--- src/rtl/seq_multiplier.sv ---
// Sequential radix-2 shift-add multiplier with runtime signed/unsigned mode.
// Operands are latched on start; the product is held until the next FIX.
module seq_multiplier #(
    parameter int N = 8
) (
    input  logic           clk,
    input  logic           rst,
    input  logic           start,
    input  logic           signed_mode,
    input  logic [N-1:0]   a,
    input  logic [N-1:0]   b,
    output logic           busy,
    output logic           done,
    output logic [2*N-1:0] product
);

    localparam int CW = $clog2(N);

    typedef enum logic [1:0] {IDLE, CALC, FIX, DONE} state_t;

    state_t           state_reg, state_next;
    logic             neg_reg, neg_next;
    logic [N-1:0]     mcand_reg, mcand_next;
    logic [N-1:0]     mplier_reg, mplier_next;
    logic [2*N-1:0]   acc_reg, acc_next;
    logic [2*N-1:0]   product_reg, product_next;
    logic [CW-1:0]    count_reg, count_next;

    logic [N-1:0]     a_mag, b_mag;
    logic [N:0]       sum;

    // Signed operands are reduced to magnitudes; -2^(N-1) maps onto itself,
    // which is the correct unsigned magnitude.
    assign a_mag = (signed_mode && a[N-1]) ? -a : a;
    assign b_mag = (signed_mode && b[N-1]) ? -b : b;

    assign sum = {1'b0, acc_reg[2*N-1:N]} + {1'b0, (mplier_reg[0] ? mcand_reg : '0)};

    always_ff @(posedge clk or posedge rst) begin
        if (rst) begin
            state_reg   <= IDLE;
            neg_reg     <= 1'b0;
            mcand_reg   <= '0;
            mplier_reg  <= '0;
            acc_reg     <= '0;
            product_reg <= '0;
            count_reg   <= '0;
        end else begin
            state_reg   <= state_next;
            neg_reg     <= neg_next;
            mcand_reg   <= mcand_next;
            mplier_reg  <= mplier_next;
            acc_reg     <= acc_next;
            product_reg <= product_next;
            count_reg   <= count_next;
        end
    end

    always_comb begin
        state_next   = state_reg;
        neg_next     = neg_reg;
        mcand_next   = mcand_reg;
        mplier_next  = mplier_reg;
        acc_next     = acc_reg;
        product_next = product_reg;
        count_next   = count_reg;
        busy         = 1'b0;
        done         = 1'b0;

        case (state_reg)
            IDLE, DONE: begin
                done = (state_reg == DONE);
                if (start) begin
                    state_next  = CALC;
                    neg_next    = signed_mode & (a[N-1] ^ b[N-1]);
                    mcand_next  = a_mag;
                    mplier_next = b_mag;
                    acc_next    = '0;
                    count_next  = '0;
                end else begin
                    state_next  = IDLE;
                end
            end
            CALC: begin
                busy        = 1'b1;
                // Carry from the add lands in the MSB after the right shift.
                acc_next    = {sum, acc_reg[N-1:1]};
                mplier_next = mplier_reg >> 1;
                count_next  = count_reg + 1'b1;
                if (count_reg == CW'(N - 1)) begin
                    state_next = FIX;
                end
            end
            FIX: begin
                busy         = 1'b1;
                product_next = neg_reg ? -acc_reg : acc_reg;
                state_next   = DONE;
            end
            default: state_next = IDLE;
        endcase
    end

    assign product = product_reg;

endmodule
--- config.mk ---
export PLATFORM = ihp-sg13g2
export DESIGN_NAME = seq_multiplier
export DESIGN_NICKNAME = d
export VERILOG_FILES = /design/src/rtl/seq_multiplier.sv
export SDC_FILE = /design/constraint.sdc
export NUM_CORES = 1
export LEC_CHECK = 0
export BUFFER_PORTS_ARGS = -buffer_cell sg13g2_buf_2
export CORE_MARGIN = 25
export CORE_UTILIZATION = 50
export CTS_CLUSTER_DIAMETER = 60
export CTS_CLUSTER_SIZE = 6
export DETAILED_ROUTE_END_ITERATION = 6
export GPL_ROUTABILITY_DRIVEN = 0
export PLACE_DENSITY_LB_ADDON = 0.1
export SYNTH_ARGS = -nofsm -noshare
export SYNTH_HDL_FRONTEND = slang
export SYNTH_SLANG_ARGS = --single-unit
--- constraint.sdc ---
create_clock -name clk -period 3.7 [get_ports clk]
set_clock_uncertainty 0.05 [all_clocks]
set_input_delay 0.555 -clock clk [delete_from_list [all_inputs] [get_ports clk]]
set_output_delay 0.555 -clock clk [all_outputs]
set_load 0.02 [all_outputs]
# [Yosys cells after proc, flatten, opt, wreduce, memory -nomap -nowiden]
# Cells that the tools add are included.
[word_totals] register_bits=54 latchBits=0 ram_bits=0 mem_bits_ro=0 input_bits=20 out_inout_bits=18 memories=0
[classes] n_addsub=5 mul=0 div_mod_pow=0 n_lt_le_gt_ge=0 eq_ne=6 shift=0 mux=15 bitwise=2 reduce_logical=8
[op_table] cell="$mux 16" n=2
[op_table] cell="$mux 8" n=4
[op_table] cell="$pmux 16 s2" n=1
[op_table] cell="$neg 16->16" n=1
[op_table] cell="$neg 8->8" n=2
[op_table] cell="$pmux 8 s2" n=1
[op_table] cell="$add 8x8->9" n=1
[op_table] cell="$pmux 2 s3" n=1
[op_table] cell="$pmux 3 s2" n=1
[op_table] cell="$eq 2x2->1 const B" n=2
[op_table] cell="$ne 2x2->1 const B" n=2
[op_table] cell="$reduce_and 2->1" n=2
[op_table] cell="$reduce_or 2->1" n=2
[op_table] cell="$add 3x1->3 const B" n=1
[op_table] cell="$eq 3x3->1 const B" n=1
[op_table] cell="$mux 1" n=3
[op_table] cell="$mux 3" n=1
[op_table] cell="$eq 2x1->1 const B" n=1
[op_table] cell="$logic_and 1x1->1" n=2
[op_table] cell="$logic_not 2->1" n=1
[op_table] cell="$mux 2" n=1
[op_table] cell="$reduce_bool 2->1" n=1
[op_table] cell="$and 1x1->1" n=1
[op_table] cell="$xor 1x1->1" n=1

# [Longest topological paths before layout]
# Gate-level depths: netlist of run 1.
[logic_depth] ltp_word=4 mapped_depth=8 ltp_nobuf=7

# [Worst setup path after synthesis of run 1]
# OpenSTA, ideal clock, no wires.
[synth_timing] path_type="register -> register" from="register acc_reg[9]" to="register acc_reg[14]" setup_time_ns=0.119 arrival_ns=1.311 path_slack_ns=2.220 stages_incl_launch_ff=8 synth_period_minus_slack_ns=1.480 cell_sequence="dfrbpq_1 -> a22oi_1 -> o21ai_1 -> a21oi_2 -> a221oi_1 -> nand3_1 -> mux2_1 -> a21o_1"
[synth_via] elab_chain_cells=2
[synth_rtl] item="start: declaration" line_no="25" rtl="logic [2*N-1:0] acc_reg, acc_next;"
[synth_rtl] item="start signal: assignment" line_no="53" rtl="acc_reg <= acc_next;"
[synth_rtl] item="$add 8x8->9" line_no="37" rtl="assign sum = {1'b0, acc_reg[2*N-1:N]} + {1'b0, (mplier_reg[0] ? mcand_reg : '0)};"
[synth_rtl] item="$pmux 16 s2" line_no="70" rtl="case (state_reg)"
# No other way between the ends.
# A chain may end at the register's enable or synchronous reset.

# [Final worst setup path of run 1]
# Ends and elaborated chain as after synthesis.

==> qor.txt, run 1 <==
post-route design area: 6060 µm²
switching share of power: 31.0%
fin crit period: 1.67 ns
vias in the first global route: 2545
mapped cell area: 5540 µm²
final std cells w/o fill: 417
grt ovf: 0
PnR Total Power: 0.00223 W
Area after DPL: 5920 µm²
routed via count: 2450
hold path startpoint: product[7]$_DFFE_PP0P_
cts bufs inserted: 9
Inserted Diodes: 0
Chip Height: 155 µm
Clock Power Share: 9.5%
CP endpoint kind: flip-flop
net switching power: 0.000691 W
hold endpoint: product[7]$_DFFE_PP0P_
Hold Path Class: flip-flop to flip-flop
hold depth: 2
Seq cells post-synth: 54
largest net degree at the start of global routing: 9
Worst Path Max Fanout: 7
final hold violations: 0
Post-CTS Hold Buffers: 0
first-pass GRT wire length: 14.6 mm
RSZ-0062 raised after global routing: false
Worst slew margin: 84.2%
slowest stage delay, CP: 0.37 ns
worst path cell trace: a22oi_1 > o21ai_1 > a21oi_2 > a221oi_1 > nand3_1 > mux2_1 > a21o_1
Cell Int Power: 0.00154 W
library cells used by synthesis: 31
Global Route Usage Sum: 5.23%
status: finished clean
final WL: 8.74 mm
Placed Cells incl. Taps: 406
R2R setup slack: 2.03 ns
initial antenna violation count: 0
IO Count: 38
Final #Nets: 437
Avg Vias per Cell: 5.88
commonest cells after routing, fill and taps aside: 54 x dfrbpq_1, 53 x nand2_1, 47 x o21ai_1
clock latency at the later pin of the worst-skew pair: 0.24 ns
Max Cap Violations: 0
Initial Util: 51.9%
dominant cells by area after synthesis: dfrbpq_1 48%, o21ai_1 7.7%, nand2_1 6.9%
Mapped Cells: 360
tapcells inserted: 0
CTS Buffer Depth: 2
clock tree from TritonCTS: built
Core Area: 10700 µm²
type of origin of the critical path: flip-flop
Yosys top cell by area: dfrbpq_1
Power Dens Cells: 368 nW/µm²
worst r2r path cells: 7
share of cells above drive strength 1: 11.8%
syn_area_per_cell: 15.4 µm²
CP arrival: 1.75 ns
Synth top area share: 47.7%
Root Buffer: buf_4
Crit Reg-Reg Endpoint: acc_reg[14]$_DFFE_PP0P_
most common cell after layout, fill and taps aside: dfrbpq_1
Slowest cell on crit path: a221oi_1
Synthesis Warnings: 1
DIE WIDTH: 155 µm
# DRC: 0
Final setup viols: 0
Initial DRT Pass Iterations: 4
Iteration-0 DRC Markers: 144
Least-Margin Pin Slew: 0.396 ns
Peak VDD IR: 0.0109 V
clk slew on worst S/H paths: 0.05 ns
Fin Setup TNS: 0 ns
Leak: 313 nW
max-fanout violation count: 0
Comb power frac: 34.1%
Post-Syn Nets: 380
die area: 24100 µm²
P&R area growth vs syn: 9.36%
fin util: 56.8%
fin. max-slew vios: 0
Detail Placement HPWL: 6.90 mm
WS Path Type: flip-flop to flip-flop
Port-buffer cells: 37
Sink Count: 54
Avg WL per Cell: 21.0 µm
Post-CTS Setup Repair Bufs: 0
num rows: 27
register share of total power: 56.4%
reg2reg start: acc_reg[9]$_DFFE_PP0P_
post-cts resize count: 0
antenna-violating nets left: 0
Tcrit/Tclk final: 45.2%
Max Clock Freq: 598 MHz
Worst Path Required: 3.77 ns
post-synthesis sequential area ratio: 47.7%
H-tree levels: 3
-- cell type report --
cell class | instances | area [µm²]
clock buffer | 9 | 131
timing repair buffer | 65 | 539
multi-input combinational | 264 | 2610
fill | 608 | 4620
inverter | 23 | 125
sequential | 54 | 2650
clock inverter | 2 | 10.9
-- synthesized netlist by cell type --
master    count
dfrbpq_1     54
nand2_1      53
o21ai_1      47
nor2_1       29
inv_1        23
xor2_1       21
a22oi_1      18
xnor2_1      17
a21oi_1      14
buf_1        14
nand3_1      11
nor2b_1       9
nor3_1        6
a221oi_1      4
and2_1        4
buf_2         4
nand2b_1      4
nand3b_1      4
nor4_1        4
a21o_1        3
mux2_1        3
or2_1         3
and4_1        2
nand4_1       2
a21oi_2       1
and3_1        1
buf_8         1
or3_1         1
or3_2         1
or4_1         1
or4_2         1
-- power groups by stage --
| stage | Combinational (W) | Clock, W | Sequential, W |
|---|---|---|---|
| 2_1_floorplan | 0.000591 | 0 | 0.00125 |
| 3_3_place_gp | 0.000753 | 0 | 0.00127 |
| 3_5_place_dp | 0.000765 | 0 | 0.00128 |
| 4_1_cts | 0.000767 | 0.000219 | 0.00126 |
| 5_1_grt | 0.000870 | 0.000242 | 0.00129 |
| 6_report | 0.000761 | 0.000211 | 0.00126 |
-- metrics by stage --
stage	setup slack, ns	hold slack, ns
after floorplan	1.94	0.222
after global placement	1.96	0.220
after detailed placement	1.95	0.225
after CTS	2.02	0.240
after global routing	1.88	0.251
final	2.03	0.236
-- metal layers --
layer | wire, µm | global-route usage, %
Metal2 | 4460 | 12.4
Metal3 | 4170 | 8.87
Metal4 | 112 | 0
Metal5 | 0 | 0
-- worst max-delay path: cells and delay by family, from the launching register on --
kind	cells	cell delay [ns]
DFF	1	0.27
AOI/OAI and AO/OA	5	0.91
muxes	1	0.15
and+or+nand+nor	1	0.18
-- how the worst max path moves through the flow --
stage | end | slack [ns] | from | cells after the start
final | acc_reg[14]$_DFFE_PP0P_ | 2.03 | acc_reg[9]$_DFFE_PP0P_ | 7
after global routing | acc_reg[14]$_DFFE_PP0P_ | 1.88 | acc_reg[9]$_DFFE_PP0P_ | 7
after CTS | acc_reg[14]$_DFFE_PP0P_ | 2.02 | acc_reg[9]$_DFFE_PP0P_ | 7
after detailed placement | mcand_reg[2]$_DFFE_PP0P_ | 1.95 | rst | 5
after global placement | mcand_reg[1]$_DFFE_PP0P_ | 1.96 | rst | 5
after floorplan | acc_reg[0]$_DFFE_PP0P_ | 1.94 | rst | 1
-- kinds of logic after synthesis --
group                     synth area share, %
AOI/OAI and AO/OA                        15.5
xor gates and xnor gates                 9.95
buffers and inverters                    5.17
DFF                                      47.7
muxes                                   0.982
and+or+nand+nor                          20.7
Power figures use the tool's default switching activity.
==> run 2, diff against run 1 <==
- clock period: 3.7 -> 1.7 ns (I/O delays scaled with it)
==> run 2 against run 1 <==
Effect of this change:
- worst setup slack got worse by 1.9 ns
- die area did not move
- via count increased by 3.7%
- global-route usage is 0.16 points higher
- sequential share of layout area down 0.68 points
- hold slack got worse by 0.069 ns
- final cell count is 2.6% higher
- wire length is 4.7% higher
- critical path type unchanged
- highest routed layer unchanged
==> qor.txt, run 2 (same netlist as run 1, synthesis figures left out) <==
status: finished clean
Worst slew margin: 87.8% (+3.6 points)
slowest stage delay, CP: 0.26 ns (-0.11 ns)
Iteration-0 DRC Markers: 123 (-15%)
CP arrival: 1.63 ns (-0.12 ns)
clock latency at the later pin of the worst-skew pair: 0.23 ns (about the same)
first-pass GRT wire length: 15.2 mm (+4.4%)
Chip Height: 155 µm (unchanged)
Final setup viols: 0 (unchanged)
num rows: 27 (unchanged)
initial antenna violation count: 0 (unchanged)
Sequential cell area: 2650 µm² (unchanged)
Metal4 WL post-DR: 292 µm (+160%)
critical path startpoint: acc_reg[1]$_DFFE_PP0P_
CP endpoint kind: flip-flop
R2R setup slack: 0.13 ns (-1.89 ns)
clock tree from TritonCTS: built
Hold Path Class: input pin to flip-flop
routed wl Metal3: 4.37 mm (+4.7%)
P&R area growth vs syn: 11.1%
WP buf/inv: 0 (unchanged)
Detail Placement HPWL: 7.21 mm (+4.4%)
crit-path most repeated cell: o21ai_1
Metal2 WL: 4.49 mm (+0.76%)
RSZ-0062 raised after global routing: false
share of cells above drive strength 1: 12.9% (+1.1 points)
fin crit period: 1.57 ns (-0.106 ns)
routed via count: 2541 (+3.7%)
H-tree levels: 3 (unchanged)
tapcells inserted: 0 (unchanged)
largest net degree at the start of global routing: 9 (unchanged)
Power Dens Cells: 799 nW/µm² (+120%)
grt ovf: 0 (unchanged)
Crit path max-delay family: simple AND/OR/NAND/NOR gates
CP endpoint: product[12]$_DFFE_PP0P_
WP depth: 7 (unchanged)
DIE WIDTH: 155 µm (unchanged)
fillcell total: 601 (-1.2%)
final hold violations: 0 (unchanged)
Avg Vias per Cell: 5.94 (+1.0%)
# DRC: 0 (unchanged)
Leak: 310 nW (-1.1%)
max-fanout violation count: 0 (unchanged)
Root Buffer: buf_4
Slowest cell on crit path: nor4_1
Initial Util: 51.9% (unchanged)
most common cell after layout, fill and taps aside: dfrbpq_1
Core Area: 10700 µm² (unchanged)
fin. max-slew vios: 0 (unchanged)
Max Clock Freq: 639 MHz (+6.8%)
worst r2r path cells: 7 (unchanged)
PnR Total Power: 0.00492 W (+120%)
Worst Path Max Fanout: 6 (-1)
Post-CTS Setup Repair Bufs: 0 (unchanged)
Final #Nets: 448 (+2.5%)
reg2reg start: acc_reg[1]$_DFFE_PP0P_
antenna-violating nets left: 0 (unchanged)
IO Count: 38 (unchanged)
Sink Count: 54 (unchanged)
Peak VDD IR: 0.00815 V (-26%)
Tcrit/Tclk final: 92.1% (+47 points)
commonest cells after routing, fill and taps aside: 54 x dfrbpq_1, 53 x nand2_1, 47 x o21ai_1
Fin Setup TNS: 0 ns (unchanged)
Avg WL per Cell: 21.4 µm (+2.0%)
die area: 24100 µm² (unchanged)
post-route design area: 6160 µm² (+1.6%)
worst path cell trace: or4_1 > nor4_1 > nand2b_1 > or3_2 > o21ai_1 > xor2_1 > o21ai_1
Initial DRT Pass Iterations: 4 (unchanged)
Post-CTS Hold Buffers: 0 (unchanged)
vias in the first global route: 2653 (+4.2%)
Max Cap Violations: 0 (unchanged)
cts bufs inserted: 9 (unchanged)
Worst Path Required: 1.76 ns (-2.01 ns)
Inserted Diodes: 0 (unchanged)
WS Path Type: flip-flop to flip-flop
type of origin of the critical path: flip-flop
post-cts resize count: 0 (unchanged)
multi-input logic area: 2610 µm² (unchanged)
Global Route Usage Sum: 5.39% (+0.16 points)
Least-Margin Pin Slew: 0.306 ns (-0.0902 ns)
Area after DPL: 6020 µm² (+1.6%)
Port-buffer cells: 37 (unchanged)
final WL: 9.15 mm (+4.7%)
Crit Reg-Reg Endpoint: product[12]$_DFFE_PP0P_
clk slew on worst S/H paths: 0.05 ns (about the same)
CTS Buffer Depth: 2 (unchanged)
[run 2: cell types whose count changed in the layout (fill, tap and decap cells not counted)]
cell	before	now
buf_2	37	42
buf_1	28	33
buf_4	9	10
[run 2: layout make-up]
class,count,share of cell area [%]
clock inverters,2,0.177
inverters,23,2.03
flip-flops and latches,54,42.9
clock buffers,9,2.12
multi-input cells,264,42.4
repair buffers,76,10.3
[run 2: power by group]
group | internal [W] | total [W] | switching, W
Combinational | 0.000760 | 0.00177 | 0.00101
Sequential | 0.00243 | 0.00269 | 0.000254
Clock | 0.000199 | 0.000462 | 0.000263
[run 2: worst register-to-register path: stages (launching register included)]
cell and delay (ns):
dfrbpq_1 0.23, or4_1 0.24, nor4_1 0.26, nand2b_1 0.16, or3_2 0.20, o21ai_1 0.12
xor2_1 0.13, o21ai_1 0.07
[run 2: layer usage]
layer	vias to the layer above	share of wire, %	GRT usage, %
Metal1	1400	-	-
Metal2	1095	49	13.1
Metal3	46	48	8.87
Metal4	0	3.2	0
Metal5	-	0	0
[run 2: worst min path at each step]
stage / start / to / cells after the start
2_1_floorplan: count_reg[2]$_DFFE_PP0P_ / count_reg[2]$_DFFE_PP0P_ / 1
3_3_place_gp: product[3]$_DFFE_PP0P_ / product[3]$_DFFE_PP0P_ / 2
3_5_place_dp: product[11]$_DFFE_PP0P_ / product[11]$_DFFE_PP0P_ / 2
4_1_cts: a[7] / mcand_reg[7]$_DFFE_PP0P_ / 3
5_1_grt: a[7] / mcand_reg[7]$_DFFE_PP0P_ / 3
6_report: a[7] / mcand_reg[7]$_DFFE_PP0P_ / 3
[run 2: per-stage QoR]
step | setup slack, ns | hold slack, ns | std cells | util [%]
2_1_floorplan | 0.220 | 0.222 | 360 | -
3_3_place_gp | 0.174 | 0.222 | 417 | 56.4
3_5_place_dp | 0.139 | 0.225 | 417 | 56.4
4_1_cts | 0.129 | 0.160 | 428 | 57.7
5_1_grt | 0.0216 | 0.152 | 428 | 57.7
6_report | 0.134 | 0.167 | 428 | 57.7
==> run 3, diff against run 2 <==
- clock period: 1.7 -> 1.56 ns (I/O delays scaled with it)
==> run 3 against run 2 <==
Effect of this change:
- first-iteration DRC count is 15% higher
- critical path depth is 1 higher
- via count up 1.7%
- worst setup slack lost 0.025 ns
- maximum frequency grew 7.9%
==> qor.txt, run 3 (same netlist as run 1, synthesis figures left out) <==
status: finished clean
Worst slew margin: 87.1% (-0.70 points)
vias in the first global route: 2654 (+0.038%)
Initial DRT Pass Iterations: 4 (unchanged)
CP endpoint: acc_reg[14]$_DFFE_PP0P_
critical path startpoint: mcand_reg[0]$_DFFE_PP0P_
Metal2 WL: 4.67 mm (+3.9%)
Sequential cell area: 2650 µm² (about the same)
Port-buffer cells: 37 (unchanged)
Inserted Diodes: 0 (unchanged)
Crit Reg-Reg Endpoint: acc_reg[14]$_DFFE_PP0P_
PnR Total Power: 0.00542 W (+10%)
Global Route Usage Sum: 5.42% (+0.029 points)
commonest cells after routing, fill and taps aside: 53 x nand2_1, 53 x dfrbpq_1, 47 x o21ai_1
initial antenna violation count: 0 (unchanged)
final std cells w/o fill: 438 (+2.3%)
Power Dens Cells: 869 nW/µm² (+8.8%)
routed via count: 2583 (+1.7%)
fin crit period: 1.45 ns (-0.115 ns)
multi-input logic area: 2620 µm² (+0.42%)
Leak: 305 nW (-1.6%)
Tcrit/Tclk final: 93.0% (+0.91 points)
Root Buffer: buf_4
Initial Util: 51.9% (unchanged)
Least-Margin Pin Slew: 0.323 ns (+0.0176 ns)
Iteration-0 DRC Markers: 142 (+15%)
post-route design area: 6230 µm² (+1.2%)
Chip Height: 155 µm (unchanged)
Worst Path Required: 1.64 ns (-0.12 ns)
die area: 24100 µm² (unchanged)
Max Clock Freq: 689 MHz (+7.9%)
Avg Vias per Cell: 5.90 (-0.67%)
fin. max-slew vios: 0 (unchanged)
# DRC: 0 (unchanged)
Area after DPL: 6060 µm² (+0.63%)
H-tree levels: 3 (unchanged)
first-pass GRT wire length: 15.1 mm (-0.47%)
CTS Buffer Depth: 2 (unchanged)
clock tree from TritonCTS: built
type of origin of the critical path: flip-flop
clk slew on worst S/H paths: 0.05 ns (about the same)
clock latency at the later pin of the worst-skew pair: 0.24 ns (about the same)
final WL: 9.30 mm (+1.6%)
cts bufs inserted: 9 (unchanged)
max-fanout violation count: 0 (unchanged)
Avg WL per Cell: 21.2 µm (-0.68%)
grt ovf: 0 (unchanged)
Final #Nets: 458 (+2.2%)
Placed Cells incl. Taps: 424 (+1.7%)
Detail Placement HPWL: 7.25 mm (+0.65%)
antenna-violating nets left: 0 (unchanged)
tapcells inserted: 0 (unchanged)
Worst Path Max Fanout: 4 (-2)
Final setup viols: 0 (unchanged)
DIE WIDTH: 155 µm (unchanged)
routed wl Metal3: 4.46 mm (+2.2%)
worst r2r path cells: 8 (+1)
Hold Path Class: input pin to flip-flop
Peak VDD IR: 0.00609 V (-25%)
IO Count: 38 (unchanged)
CP arrival: 1.53 ns (-0.10 ns)
Max Cap Violations: 0 (unchanged)
CP endpoint kind: flip-flop
largest net degree at the start of global routing: 9 (unchanged)
final hold violations: 0 (unchanged)
num rows: 27 (unchanged)
Highest Signal Layer: Metal4
P&R area growth vs syn: 12.4%
Core Area: 10700 µm² (unchanged)
reg2reg start: mcand_reg[0]$_DFFE_PP0P_
fillcell total: 595 (-1.0%)
WS Path Type: flip-flop to flip-flop
Sink Count: 54 (unchanged)
Metal4 WL post-DR: 170 µm (-42%)
share of cells above drive strength 1: 12.3% (-0.52 points)
R2R setup slack: 0.11 ns (-0.03 ns)
run 3: cell type report:
class	instances	area share (%)
flip-flops and latches	54	42.5
multi-input cells	264	42.1
repair buffers	86	11.2
clock buffers	9	2.10
inverters	23	2.01
clock inverters	2	0.175
run 3: worst max-delay path, stage by stage (launching register included):
cell and delay (ns):
dfrbpq_1 0.22, a22oi_1 0.09, o21ai_1 0.19, a21oi_2 0.12, a221oi_1 0.18, buf_2 0.13
nand3_1 0.10, mux2_1 0.15, a21o_1 0.12
run 3: worst min path at each step:
stage | startpoint | end | slack (ns) | depth (start not counted)
after floorplan | count_reg[2]$_DFFE_PP0P_ | count_reg[2]$_DFFE_PP0P_ | 0.22 | 1
after global placement | product[13]$_DFFE_PP0P_ | product[13]$_DFFE_PP0P_ | 0.22 | 2
after detailed placement | product[1]$_DFFE_PP0P_ | product[1]$_DFFE_PP0P_ | 0.23 | 2
after CTS | a[7] | mcand_reg[7]$_DFFE_PP0P_ | 0.14 | 3
after global routing | a[7] | mcand_reg[7]$_DFFE_PP0P_ | 0.13 | 3
final | a[7] | mcand_reg[7]$_DFFE_PP0P_ | 0.15 | 3
run 3: per-stage QoR:
stage	hold WS, ns	util, %	TNS (ns)	worst slack (ns)
finish	0.147	58.4	0	0.109
global route	0.130	58.4	-0.0238	-0.0238
CTS	0.136	58.0	0	0.0576
detailed placement	0.226	56.7	0	0.0818
global placement	0.220	56.7	0	0.135
floorplan	0.222	-	0	0.0799
run 3: layer usage:
metal   GRT usage (%)  up-vias
Metal5              0        -
Metal3           9.16       37
Metal4              0        0
Metal1              -     1420
Metal2           12.9     1126
run 3: power breakdown:
group          switching, W  internal, W
Sequential         0.000280      0.00265
Combinational       0.00113     0.000856
Clock              0.000286     0.000217
Total               0.00169      0.00373
run 3: repair_timing:
| action | 4_1_cts | 5_1_grt |
|---|---|---|
| hold buffers | 0 | 0 |
| hold endpoints to repair | 0 | 0 |
| gates resized for setup | 0 | 2 |
| setup endpoints to repair | 0 | 4 |
| setup buffers | 0 | 3 |
